## src/rtl/te_state_pkg.sv

```systemverilog
// Shared layout of the per-channel state block and the fill/write-back sequencer encoding.
package te_state_pkg;

  localparam int unsigned ADDR_W       = 5;
  localparam int unsigned WB_FIRST_DEF = 6;
  localparam int unsigned WB_LAST_DEF  = 15;

  // Words 0..5 hold channel configuration, 6..15 hold dynamic state.
  localparam logic [ADDR_W-1:0] WORD_CFG_FIRST = 5'd0;
  localparam logic [ADDR_W-1:0] WORD_CFG_LAST  = 5'd5;
  localparam logic [ADDR_W-1:0] WORD_DYN_FIRST = 5'd6;
  localparam logic [ADDR_W-1:0] WORD_LAST      = 5'd15;

  typedef enum logic [2:0] {
    StIdle,
    StFill,
    StFlush,
    StProc,
    StWb
  } fill_state_e;

endpackage

```

## src/rtl/state_fill_ctrl.sv

```systemverilog
// Channel state sequencer: fill from state memory, wait for processing, write back.
// Optional FILL_SKIP_CONFIG_EN lets a fill skip the config words unless reload_config is set.
module state_fill_ctrl
  import te_state_pkg::*;
#(
  parameter int unsigned CH_BITS  = 5,
  parameter int unsigned WB_FIRST = WB_FIRST_DEF,
  parameter int unsigned WB_LAST  = WB_LAST_DEF
) (
  input  logic               clk,
  input  logic               rst_b,
  input  logic               start,
  input  logic [CH_BITS-1:0] ch_id,
`ifdef FILL_SKIP_CONFIG_EN
  input  logic               reload_config,
`endif
  input  logic               mem_hold,
  input  logic               proc_done,
  input  logic               abort,
  output logic               fill_enable,
  output logic               state_rd,
  output logic               state_wr,
  output logic [ADDR_W-1:0]  state_addr,
  output logic [CH_BITS-1:0] state_ch,
  output logic               busy,
  output logic               fill_done,
  output logic               done
);

  localparam logic [ADDR_W-1:0] WbFirstAddr = ADDR_W'(WB_FIRST);
  localparam logic [ADDR_W-1:0] WbLastAddr  = ADDR_W'(WB_LAST);
  localparam logic [ADDR_W-1:0] AddrOne     = ADDR_W'(1);

  fill_state_e       state_q;
  logic [ADDR_W-1:0] start_addr;

  always_comb begin
`ifdef FILL_SKIP_CONFIG_EN
    start_addr = reload_config ? WORD_CFG_FIRST : WORD_DYN_FIRST;
`else
    start_addr = WORD_CFG_FIRST;
`endif
  end

  // Strobes follow mem_hold in the same cycle; abort suppresses the access it coincides with.
  assign fill_enable = (state_q == StFill);
  assign state_rd    = fill_enable && !mem_hold && !abort;
  assign state_wr    = (state_q == StWb) && !mem_hold && !abort;
  assign busy        = (state_q != StIdle);

  always_ff @(posedge clk or negedge rst_b) begin
    if (!rst_b) begin
      state_q    <= StIdle;
      state_addr <= '0;
      state_ch   <= '0;
      fill_done  <= 1'b0;
      done       <= 1'b0;
    end else begin
      fill_done <= 1'b0;
      done      <= 1'b0;
      if (abort && busy) begin
        state_q <= StIdle;
      end else begin
        case (state_q)
          StIdle: begin
            if (start) begin
              state_ch   <= ch_id;
              state_addr <= start_addr;
              state_q    <= StFill;
            end
          end
          StFill: begin
            if (state_rd) begin
              if (state_addr == WbLastAddr) state_q <= StFlush;
              else                          state_addr <= state_addr + AddrOne;
            end
          end
          StFlush: begin
            fill_done <= 1'b1;
            state_q   <= StProc;
          end
          StProc: begin
            if (proc_done) begin
              state_addr <= WbFirstAddr;
              state_q    <= StWb;
            end
          end
          StWb: begin
            if (state_wr) begin
              if (state_addr == WbLastAddr) begin
                done    <= 1'b1;
                state_q <= StIdle;
              end else begin
                state_addr <= state_addr + AddrOne;
              end
            end
          end
          default: state_q <= StIdle;
        endcase
      end
    end
  end

endmodule

```

## config.mk

```make
export PLATFORM = ihp-sg13g2
export DESIGN_NAME = state_fill_ctrl
export DESIGN_NICKNAME = d
export VERILOG_FILES = /design/src/rtl/te_state_pkg.sv /design/src/rtl/state_fill_ctrl.sv
export SDC_FILE = /design/constraint.sdc
export NUM_CORES = 1
export LEC_CHECK = 0
export BUFFER_PORTS_ARGS = -buffer_cell sg13g2_buf_2
export CORE_AREA = 25 25 88 91
export DETAILED_ROUTE_END_ITERATION = 12
export DIE_AREA = 0 0 113 116
export PLACE_DENSITY_LB_ADDON = 0.2
export SLEW_MARGIN = 5
export SYNTH_ARGS = -nofsm -noshare
export SYNTH_HDL_FRONTEND = slang
export SYNTH_SLANG_ARGS = --single-unit
```

## constraint.sdc

```tcl
create_clock -name clk -period 1 [get_ports clk]
set_input_delay 0.1 -clock clk [delete_from_list [all_inputs] [get_ports clk]]
set_output_delay 0.1 -clock clk [all_outputs]
set_load 0.01 [all_outputs]
```

==> metrics.yaml, run 1 <==
wl_metal3_um: 1690
worstReg2RegEnd: "state_addr[2]"
regToRegStartpoint: "state_q[1]"
worst_hold_slack_ns: 0.103
holdCritStartpoint: "ch_id[4]"
cts_htree_levels: 2
synthTopCellsByCount: "sg13g2_dfrbpq_1, sg13g2_a21oi_1, sg13g2_nor3_1"
io_buffer_count: 26
grt_antenna_before_repair: 0
drt_first_iter_violations: 70
failed_checks: "setup timing"
drc_errors: 0
clkSinkCount: 15
synth_cell_type_count: 24
ys_ff_latch: 15
critical_path_class: "reg2reg"
detail_route.first_pass.iterations: 4
top_signal_layer_used: "Metal4"
grt.overflow.total: 0
critPathRequiredTime_ns: 1.05
area_growth_pct: 46.8
fp.dieH_um: 116
max_slew_headroom_at_the_worst_pin: 0.925
worstRegToRegCells: 7
crit_arrival_ns: 1.12
pin_count_of_the_biggest_net_entering_global_routing: 9
layout_min_cycle_time_ns: 1.06
min_delay_path_depth: 2
peakVddDrop_mv: 4.73
clock-skew-final_ns: 0.00875
rsz0062_at_grt: "true"
n_antenna_cell: 0
synth.net_count: 99
synth_area_leader_cell: "sg13g2_dfrbpq_1"
route.detailed.wl_per_inst_um: 22.7
max-clock-path-buffers: 2
metal2_wirelength_um: 1840
fanout_violations: 0
initial_core_util: 0.370
endpoints_failing_hold: 0
floorplan.tapcells: 0
synth.area.top_cells: "sg13g2_dfrbpq_1, sg13g2_mux2_1, sg13g2_a21oi_1, sg13g2_nor3_1, sg13g2_a21o_1"
finalInstanceArea_sq_mm: 0.00218
postLayoutCoreUtil: 0.543
floorplan.core_area_sq_mm: 0.00401
die-area_sq_mm: 0.0131
pwr_density_cell_mw_per_mm2: 785
fillers: 237
area_used_by_multi_input_combinational_logic_sq_um: 760
detail-route-antenna-nets: 0
hold_path_endpoint: "state_ch[4]"
yosysWarningCount: 1
detailedPlacementHpwl_um: 2780
cellLeakagePower_nw: 125
postCtsHoldBufs: 0
setup.worst_path.start_class: "register"
post_drt_via_cell_ratio: 5.72
setup_viol_count_final: 5
cts_tree: "built"
grt_pass1_vias: 889
synth_area_per_inst_sq_um: 16.9
dr_total_vias: 932
worstMarginPinSlew_ns: 0.187
rows: 17
drv.max_cap_violation_count: 0
layout-drive-gt1-share: 0.399
postSynthCellCount: 88
min_path_type: "in2reg"
critPathCaptureType: "register"
outcome: "finished with violations"
setup_tns_ns: -0.220
setup_ws_ns: -0.0640
synth_top_cell_area_share: 0.495
synth_most_common_cell: "sg13g2_dfrbpq_1"
metal4WireLength_um: 175
timing.reg2reg.setup_slack_ns: -0.06
drv_slew: 0
seq_area_frac_synth: 0.495
ctsRootBufferMaster: "sg13g2_buf_2"
dpl_cell_area_sq_mm: 0.00186
setup.worst_path.start: "state_q[1]"
gpl.final_weighted_congestion: 0.527
critical_path_peak_fanout: 4
grt_first_pass_wirelength_um: 5770
die_x_extent_um: 113
netlist_area_sq_mm: 0.00148
i_o_pin_cnt: 27
clk_pin_slew_ns: 0.06
fin_crit_sh: 1.06
worstSkewPairLatency_ns: 0.19
wirelength_um: 3700
synthFlopType: "sg13g2_dfrbpq_1"
grt_usage: 0.0409
cts_made_buffers: 5
max_frequency_mhz: 940
final_nets: 173
layout.area.seq_sq_um: 746
==> through the flow <==
step | worst slack [ns] | power (mW) | instances
finish | -0.0640 | 1.71 | 163
global route | -0.147 | 1.80 | 163
CTS | -0.0297 | 1.68 | 157
detailed placement | -0.0587 | 1.37 | 135
global placement | -0.0435 | 1.37 | 135
floorplan | 0.000368 | 1.19 | 88
==> layout by cell type (no fill, tap or decap), types with 2 or more instances in the layout <==
cell type        synthesis  final
sg13g2_o21ai_1           4      4
sg13g2_a22oi_1           3      3
sg13g2_nor3_1            7      6
sg13g2_nand2_2           0      2
sg13g2_and2_1            4      3
sg13g2_nand2b_1          3      3
sg13g2_nand2_1           4      2
sg13g2_dfrbpq_1         15      9
sg13g2_buf_1             0     39
sg13g2_nor2_2            2      3
sg13g2_buf_2             0     36
sg13g2_nor2_1            5      4
sg13g2_dfrbpq_2          0      6
sg13g2_a21oi_1           9      2
sg13g2_inv_1             6      6
sg13g2_mux2_1            6      6
sg13g2_nor2b_2           0      3
sg13g2_a21oi_2           0      7
sg13g2_a21o_1            3      2
sg13g2_nand3_1           2      2
sg13g2_nor4_2            1      2
sg13g2_or2_1             2      2
==> logic make-up after synthesis <==
| logic type | count (synthesis) | synth area share |
|---|---|---|
| simple gates | 40 | 0.257 |
| flops | 15 | 0.495 |
| buf+inv | 8 | 0.0477 |
| mux | 6 | 0.0734 |
| compound gates | 19 | 0.127 |
==> worst max-delay path, stage by stage (launching register included) <==
cell and delay, ns:
sg13g2_dfrbpq_2 0.21, sg13g2_nor2_2 0.11, sg13g2_buf_1 0.09, sg13g2_a22oi_1 0.09, sg13g2_buf_1 0.10, sg13g2_a21oi_2 0.11, sg13g2_a21oi_2 0.09, sg13g2_nor4_2 0.13
==> cell type report <==
| class | instances | share of cell area |
|---|---|---|
| Multi-Input combinational cell | 65 | 0.349 |
| Inverter | 6 | 0.0158 |
| Sequential cell | 15 | 0.342 |
| Timing Repair Buffer | 69 | 0.263 |
| Clock buffer | 7 | 0.0275 |
| Clock inverter | 1 | 0.00250 |
==> power by group <==
part | internal [mW] | switching (mW) | total [mW]
Clock | 0.124 | 0.146 | 0.271
Combinational | 0.239 | 0.233 | 0.472
Sequential | 0.941 | 0.0270 | 0.968
==> layer usage <==
metal | up-vias | GRT usage
Metal2 | 420 | 0.103
Metal4 | 0 | 0
Metal1 | 472 | -
Metal5 | - | 0
Metal3 | 40 | 0.0644
==> sequential cells by signal, indices dropped and copies added (netlist names) <==
name	cells
done	1
fill_done	1
state_addr	5
state_ch	5
state_q	3
==> how the worst max path moves through the flow <==
stage,end,slack [ns],cells after the start
floorplan,state_addr[1],0.0004,5
global placement,state_addr[0],-0.04,5
detailed placement,state_addr[2],-0.06,5
CTS,state_addr[0],-0.03,5
global route,state_addr[2],-0.15,7
finish,state_addr[2],-0.06,7
==> repair_timing <==
action | in CTS | in global routing
setup endpoints to repair | 12 | 14
cloned | 0 | 0
resized for setup | 12 | 14
setup buffers | 14 | 6
hold endpoints to repair | 0 | 0
pin swaps | 12 | 13
Power figures use the tool's default switching activity.
==> run 2: changes to the inputs <==
- SKIP_CTS_REPAIR_TIMING: default -> 1
==> run 2 against run 1 <==
- the flow still finishes with violations (setup timing)
- clock-buffer cell count unchanged
- largest cell class is now flip-flops and latches
- via count is 3.2% lower
- critical endpoint unchanged
- worst hold slack gained 0.0029 ns
- global-route usage fell by 0.33 points
- total power decreased by 2.7%
- fmax shrank 5.1%
- final cell count shrank 5.5%
- clock skew shrank 0.00052 ns
==> metrics.yaml, run 2 (same netlist as run 1, synthesis figures left out) <==
dr_total_vias: 902  # was 932
min_path_type: "in2reg"  # unchanged
floorplan.core_area_sq_mm: 0.00401  # unchanged
gpl.final_weighted_congestion: 0.527  # unchanged
wirelength_um: 3580  # was 3700 um
drt_first_iter_violations: 58  # was 70
detail-route-antenna-nets: 0  # unchanged
cts_made_buffers: 5  # unchanged
area_growth_pct: 39.7  # was 46.8%
i_o_pin_cnt: 27  # unchanged
critPathCaptureType: "register"  # unchanged
setup_ws_ns: -0.121  # was -0.0640 ns
clk_pin_slew_ns: 0.06  # about the same
io_buffer_count: 26  # unchanged
clock-skew-final_ns: 0.00823  # was 0.00875 ns
failed_checks: "setup timing"  # unchanged
top_signal_layer_used: "Metal4"  # unchanged
cellLeakagePower_nw: 130  # was 125 nW
pin_count_of_the_biggest_net_entering_global_routing: 9  # unchanged
ctsRootBufferMaster: "sg13g2_buf_2"  # unchanged
floorplan.tapcells: 0  # unchanged
metal2_wirelength_um: 1770  # was 1840 um
finalInstanceArea_sq_mm: 0.00207  # was 0.00218 sq mm
fanout_violations: 0  # unchanged
mostFrequentLayoutCell: "sg13g2_buf_2"  # was sg13g2_buf_1
grt_usage: 0.0376  # was 0.0409
grt_pass1_vias: 809  # was 889
setup.worst_path.start_class: "register"  # unchanged
initial_core_util: 0.370  # unchanged
clkSinkCount: 15  # unchanged
final_nets: 164  # was 173
wl_metal3_um: 1680  # was 1690 um
critPathRequiredTime_ns: 1.04  # was 1.05 ns
post_drt_via_cell_ratio: 5.86  # was 5.72
dpl_cell_area_sq_mm: 0.00186  # unchanged
drv.max_cap_violation_count: 0  # unchanged
route.detailed.wl_per_inst_um: 23.2  # was 22.7 um
rows: 17  # unchanged
die_x_extent_um: 113  # unchanged
grt.overflow.total: 0  # unchanged
max_frequency_mhz: 892  # was 940 MHz
grt_antenna_before_repair: 0  # unchanged
n_antenna_cell: 0  # unchanged
outcome: "finished with violations"  # unchanged
crit_arrival_ns: 1.16  # was 1.12 ns
drc_errors: 0  # unchanged
rsz0062_at_grt: "true"  # unchanged
max-clock-path-buffers: 2  # unchanged
final_cell_mix: "sg13g2_buf_2, sg13g2_buf_1, sg13g2_dfrbpq_1, sg13g2_nor3_1"  # was sg13g2_buf_1, sg13g2_buf_2, sg13g2_dfrbpq_1, sg13g2_a21oi_2
peakVddDrop_mv: 4.72  # was 4.73 mV
die-area_sq_mm: 0.0131  # unchanged
critical_path_peak_fanout: 4  # unchanged
layout-drive-gt1-share: 0.370  # was 0.399
pwr_density_cell_mw_per_mm2: 803  # was 785 mW/mm^2
cts_tree: "built"  # unchanged
reg.largest.list: "state_addr: 5 flops, state_ch: 5 flops, state_q: 3 flops"  # unchanged
setup_viol_count_final: 6  # was 5
detailedPlacementHpwl_um: 2780  # unchanged
critical_path_class: "reg2reg"  # unchanged
fillers: 245  # was 237
endpoints_failing_hold: 0  # unchanged
fin_crit_sh: 1.12  # was 1.06
power.total_mw: 1.67  # was 1.71 mW
max_slew_headroom_at_the_worst_pin: 0.901  # was 0.925
layout_min_cycle_time_ns: 1.12  # was 1.06 ns
detail_route.first_pass.iterations: 4  # unchanged
cts_htree_levels: 2  # unchanged
worstSkewPairLatency_ns: 0.19  # about the same
metal4WireLength_um: 129  # was 175 um
worstMarginPinSlew_ns: 0.247  # was 0.187 ns
fp.dieH_um: 116  # unchanged
drv_slew: 0  # unchanged
grt_first_pass_wirelength_um: 5260  # was 5770 um
==> run 2: cell types whose count changed in the layout (fill, tap and decap cells not counted), sizes merged <==
cell	previous run	this run
buf	76	67
==> run 2: final timing paths <==
kind | start | end | slack [ns] | depth (start not counted)
hold / removal | ch_id[4] | state_ch[4] | 0.11 | 2
setup reg to reg | state_q[0] | state_addr[2] | -0.12 | 6
hold reg to reg | state_addr[4] | state_addr[4] | 0.30 | 2
setup / recovery | state_q[0] | state_addr[2] | -0.12 | 6
min in group asynchronous | rst_b | state_q[2] | 0.16 | 1
max in group asynchronous | rst_b | state_addr[1] | 0.58 | 2
==> run 2: worst max-delay path: stages (launching register included) <==
cell,delay [ns]
sg13g2_dfrbpq_2,0.22
sg13g2_buf_1,0.09
sg13g2_nand2b_1,0.08
sg13g2_nor3_1,0.22
sg13g2_a21o_1,0.18
sg13g2_nor3_1,0.06
sg13g2_nor4_1,0.13
==> run 2: stage by stage <==
stage / util / std cells / hold slack [ns] / TNS [ns] / setup WS, ns
4_1_cts: 0.481 / 143 / 0.0983 / -0.427 / -0.0765
3_3_place_gp: 0.464 / 135 / 0.276 / -0.106 / -0.0435
3_5_place_dp: 0.464 / 135 / 0.281 / -0.165 / -0.0587
5_1_grt: 0.517 / 154 / 0.0817 / -0.980 / -0.193
6_report: 0.517 / 154 / 0.105 / -0.545 / -0.121
2_1_floorplan: - / 88 / 0.156 / 0 / 0.000368
==> run 2: per-layer routing <==
metal / global-route usage / vias up
Metal1: - / 455
Metal2: 0.0893 / 413
Metal3: 0.0599 / 34
Metal4: 0.00422 / 0
Metal5: 0 / -
==> run 2: report_power, final <==
group / switching [mW] / total, mW / internal (mW)
sequential: 0.0269 / 0.968 / 0.941
clock: 0.145 / 0.269 / 0.124
combinational: 0.213 / 0.428 / 0.215
==> run 2: layout make-up <==
type / count / area, sq um / area share
flip-flops and latches: 15 / 746 / 0.360
multi-input cells: 65 / 724 / 0.349
repair buffers: 60 / 504 / 0.243
clock buffers: 7 / 59.9 / 0.0289
inverters: 6 / 34.5 / 0.0166
clock inverters: 1 / 5.44 / 0.00262
==> run 3: changes to the inputs <==
--- a/config.mk
+++ b/config.mk
@@ -6,4 +6,5 @@
 export NUM_CORES = 1
 export LEC_CHECK = 0
+export ABC_AREA = 1
 export BUFFER_PORTS_ARGS = -buffer_cell sg13g2_buf_2
 export CORE_AREA = 25 25 88 91
==> constraint.sdc (replaced) <==
create_clock -name clk -period 1 [get_ports clk]
set_input_delay 0.1 -clock clk [delete_from_list [all_inputs] [get_ports clk]]
set_output_delay 0.1 -clock clk [all_outputs]
set_load 0.02 [all_outputs]
==> run 3 against run 2 <==
- largest cell class unchanged
- critical path type unchanged
- sequential cell count unchanged
- highest routed layer unchanged
- first-iteration DRC count down 24%
- critical path depth up 3
- the flow still finishes with violations (setup timing)
- wire length down 9.1%
- utilization down 1.3 points
- non-clock buffer count down 12
==> metrics.yaml, run 3 <==
synth_area_per_inst_sq_um: 15.0  # was 16.9 sq um
layout-drive-gt1-share: 0.439  # was 0.370
synth_cell_type_count: 20  # was 24
worst_path_dominant_cell_family: "simple AND/OR/NAND/NOR gates"  # unchanged
wl_metal3_um: 1570  # was 1680 um
cpMaxStageDelayCell: "sg13g2_dfrbpq_2"  # unchanged
outcome: "finished with violations"  # unchanged
detail_route.first_pass.iterations: 4  # unchanged
min_path_type: "in2reg"  # unchanged
pin_count_of_the_biggest_net_entering_global_routing: 9  # unchanged
seq_power_share: 0.439  # was 0.581
yosysWarningCount: 1  # unchanged
wirelength_um: 3260  # was 3580 um
critPathRequiredTime_ns: 1.05  # was 1.04 ns
cp_slowest_stage_delay_ns: 0.21  # was 0.22 ns
max-clock-path-buffers: 2  # unchanged
combPwrFrac: 0.460  # was 0.257
netlist_area_sq_mm: 0.00149  # was 0.00148 sq mm
n_antenna_cell: 0  # unchanged
grt_pass1_vias: 836  # was 809
grt_antenna_before_repair: 0  # unchanged
route.detailed.wl_per_inst_um: 21.0  # was 23.2 um
synthFlopType: "sg13g2_dfrbpq_1"  # unchanged
endpoints_failing_hold: 0  # unchanged
fanout_violations: 0  # unchanged
layout_min_cycle_time_ns: 1.02  # was 1.12 ns
clk_pin_slew_ns: 0.05  # was 0.06 ns
power_frac_clock: 0.101  # was 0.162
fillers: 257  # was 245
metal4WireLength_um: 14  # was 129 um
reg.largest.list: "state_addr: 5 flops, state_ch: 5 flops, state_q: 3 flops"  # unchanged
peakVddDrop_mv: 11.2  # was 4.72 mV
cts_htree_levels: 2  # unchanged
initial_core_util: 0.371  # was 0.370
pwr_density_cell_mw_per_mm2: 1310  # was 803 mW/mm^2
area_growth_pct: 35.8  # was 39.7%
worstPathCellList: "nand2b_2 > nor2_2 > inv_2 > nand2_2 > nand2_2 > a21oi_2 > nand2_2 > buf_8 > o21ai_1"  # was buf_1 > nand2b_1 > nor3_1 > a21o_1 > nor3_1 > nor4_1
rows: 17  # unchanged
critPathCaptureType: "register"  # unchanged
postSynthCellCount: 99  # was 88
timing.reg2reg.setup_slack_ns: -0.02  # was -0.12 ns
crit_arrival_ns: 1.07  # was 1.16 ns
grt.overflow.total: 0  # unchanged
synthTopCellsByCount: "sg13g2_nand2_1, sg13g2_dfrbpq_1, sg13g2_inv_1"  # was sg13g2_dfrbpq_1, sg13g2_a21oi_1, sg13g2_nor3_1
gpl.final_weighted_congestion: 0.514  # was 0.527
grt_usage: 0.0373  # was 0.0376
ctsRootBufferMaster: "sg13g2_buf_2"  # unchanged
final_cell_mix: "sg13g2_buf_2, sg13g2_buf_1, sg13g2_nand2_1, sg13g2_nand2_2, sg13g2_inv_1"  # was sg13g2_buf_2, sg13g2_buf_1, sg13g2_dfrbpq_1, sg13g2_nor3_1
cts_made_buffers: 5  # unchanged
grt_first_pass_wirelength_um: 5220  # was 5260 um
drc_errors: 0  # unchanged
synth.area.top_cells: "sg13g2_dfrbpq_1, sg13g2_nand2_1, sg13g2_mux2_1, sg13g2_nand2_2, sg13g2_inv_1"  # was sg13g2_dfrbpq_1, sg13g2_mux2_1, sg13g2_a21oi_1, sg13g2_nor3_1, sg13g2_a21o_1
dr_total_vias: 786  # was 902
synth_top_cell_area_share: 0.493  # was 0.495
i_o_pin_cnt: 27  # unchanged
critical_path_class: "reg2reg"  # unchanged
most_used_cell_cp: "sg13g2_nand2_2"  # was sg13g2_nor3_1
mostFrequentLayoutCell: "sg13g2_buf_2"  # unchanged
fp.dieH_um: 116  # unchanged
post-place-ws_ns: -0.00405  # was -0.0587 ns
setup_viol_count_final: 2  # was 6
worstSkewPairLatency_ns: 0.18  # was 0.19 ns
cellLeakagePower_nw: 132  # was 130 nW
drv_slew: 0  # unchanged
synth_area_leader_cell: "sg13g2_dfrbpq_1"  # unchanged
metal2_wirelength_um: 1670  # was 1770 um
setup.worst_path.start_class: "register"  # unchanged
post_drt_via_cell_ratio: 5.07  # was 5.86
max_frequency_mhz: 979  # was 892 MHz
p_int_mw: 1.75  # was 1.28 mW
drt_first_iter_violations: 44  # was 58
synth_most_common_cell: "sg13g2_nand2_1"  # was sg13g2_dfrbpq_1
final_nets: 165  # was 164
detailedPlacementHpwl_um: 2670  # was 2780 um
total_net_switching_power_uw: 899  # was 385 uW
crit_buf_inv: 2  # was 1
io_buffer_count: 26  # unchanged
postLayoutCoreUtil: 0.505  # was 0.517
rsz0062_at_grt: "true"  # unchanged
cts_tree: "built"  # unchanged
clkSinkCount: 15  # unchanged
detail-route-antenna-nets: 0  # unchanged
setup_ws_ns: -0.0217  # was -0.121 ns
worstMarginPinSlew_ns: 0.167  # was 0.247 ns
seq_area_frac_synth: 0.493  # was 0.495
drv.max_cap_violation_count: 0  # unchanged
ys_ff_latch: 15  # unchanged
floorplan.core_area_sq_mm: 0.00401  # unchanged
die-area_sq_mm: 0.0131  # unchanged
max_slew_headroom_at_the_worst_pin: 0.933  # was 0.901
floorplan.tapcells: 0  # unchanged
die_x_extent_um: 113  # unchanged
power.total_mw: 2.65  # was 1.67 mW
fin_crit_sh: 1.02  # was 1.12
synth.net_count: 110  # was 99
clock-skew-final_ns: 0.00605  # was 0.00823 ns
failed_checks: "setup timing"  # unchanged
critical_path_peak_fanout: 8  # was 4
netSwitchingFraction: 0.339  # was 0.231
[run 3: changes by cell type in the layout (fill, tap and decap cells not counted), sizes merged, moves of 4 or more]
cell   before  now
nand2       4   29
buf        67   55
nor3        7    3
inv         7   15
and2        4    0
[run 3: layout make-up]
| class | instances | area [sq um] | share of cell area |
|---|---|---|---|
| clock buffers | 7 | 59.9 | 0.0296 |
| clock inverters | 1 | 5.44 | 0.00269 |
| inverters | 14 | 85.3 | 0.0422 |
| multi-input cells | 70 | 713 | 0.352 |
| flip-flops and latches | 15 | 746 | 0.369 |
| repair buffers | 48 | 414 | 0.204 |
[run 3: logic make-up (layout without fill, tap and decap cells)]
kind of cell / Yosys count / after routing / share of synthesized area
mux: 5 / 5 / 0.0609
flops: 15 / 15 / 0.493
xor+xnor: 1 / 1 / 0.00974
simple gates: 54 / 54 / 0.317
buf+inv: 14 / 70 / 0.0548
compound gates: 10 / 10 / 0.0646
[run 3: worst reg2reg max path, stage by stage (launching register included)]
cell             delay, ns
sg13g2_dfrbpq_2       0.21
sg13g2_nand2b_2       0.12
sg13g2_nor2_2         0.09
sg13g2_inv_2          0.04
sg13g2_nand2_2        0.04
sg13g2_nand2_2        0.06
sg13g2_a21oi_2        0.07
sg13g2_nand2_2        0.07
sg13g2_buf_8          0.09
sg13g2_o21ai_1        0.10
[run 3: worst paths after layout]
check | from | endpoint | depth (start not counted)
setup / recovery | state_q[0] | state_addr[0] | 9
hold / removal | ch_id[4] | state_ch[4] | 2
setup reg to reg | state_q[0] | state_addr[0] | 9
hold reg to reg | state_addr[4] | state_addr[4] | 2
max in group asynchronous | rst_b | state_ch[4] | 2
min in group asynchronous | rst_b | state_addr[2] | 1
[run 3: per-stage QoR]
| step | hold WS [ns] | setup TNS [ns] | std cells | cell area, sq um |
|---|---|---|---|---|
| after global routing | 0.0771 | -0.503 | 155 | 2020 |
| after detailed placement | 0.285 | -0.00872 | 142 | 1870 |
| after CTS | 0.0924 | -0.236 | 150 | 1940 |
| final | 0.104 | -0.0270 | 155 | 2020 |
| after global placement | 0.288 | -0.176 | 142 | 1870 |
| after floorplan | 0.166 | 0 | 99 | 1500 |
[run 3: power by group through the flow]
| stage | Sequential (mW) | Clock (mW) | Combinational (mW) |
|---|---|---|---|
| final | 1.17 | 0.268 | 1.22 |
| after global routing | 1.18 | 0.319 | 1.35 |
| after CTS | 1.16 | 0.281 | 1.12 |
| after detailed placement | 1.17 | 0 | 1.11 |
| after global placement | 1.16 | 0 | 1.11 |
| after floorplan | 1.26 | 0 | 0.581 |
[run 3: metal layers]
layer / part of all wire / global-route usage
Metal2: 0.51 / 0.0872
Metal3: 0.48 / 0.0638
Metal4: 0.0043 / 0
Metal5: 0 / 0
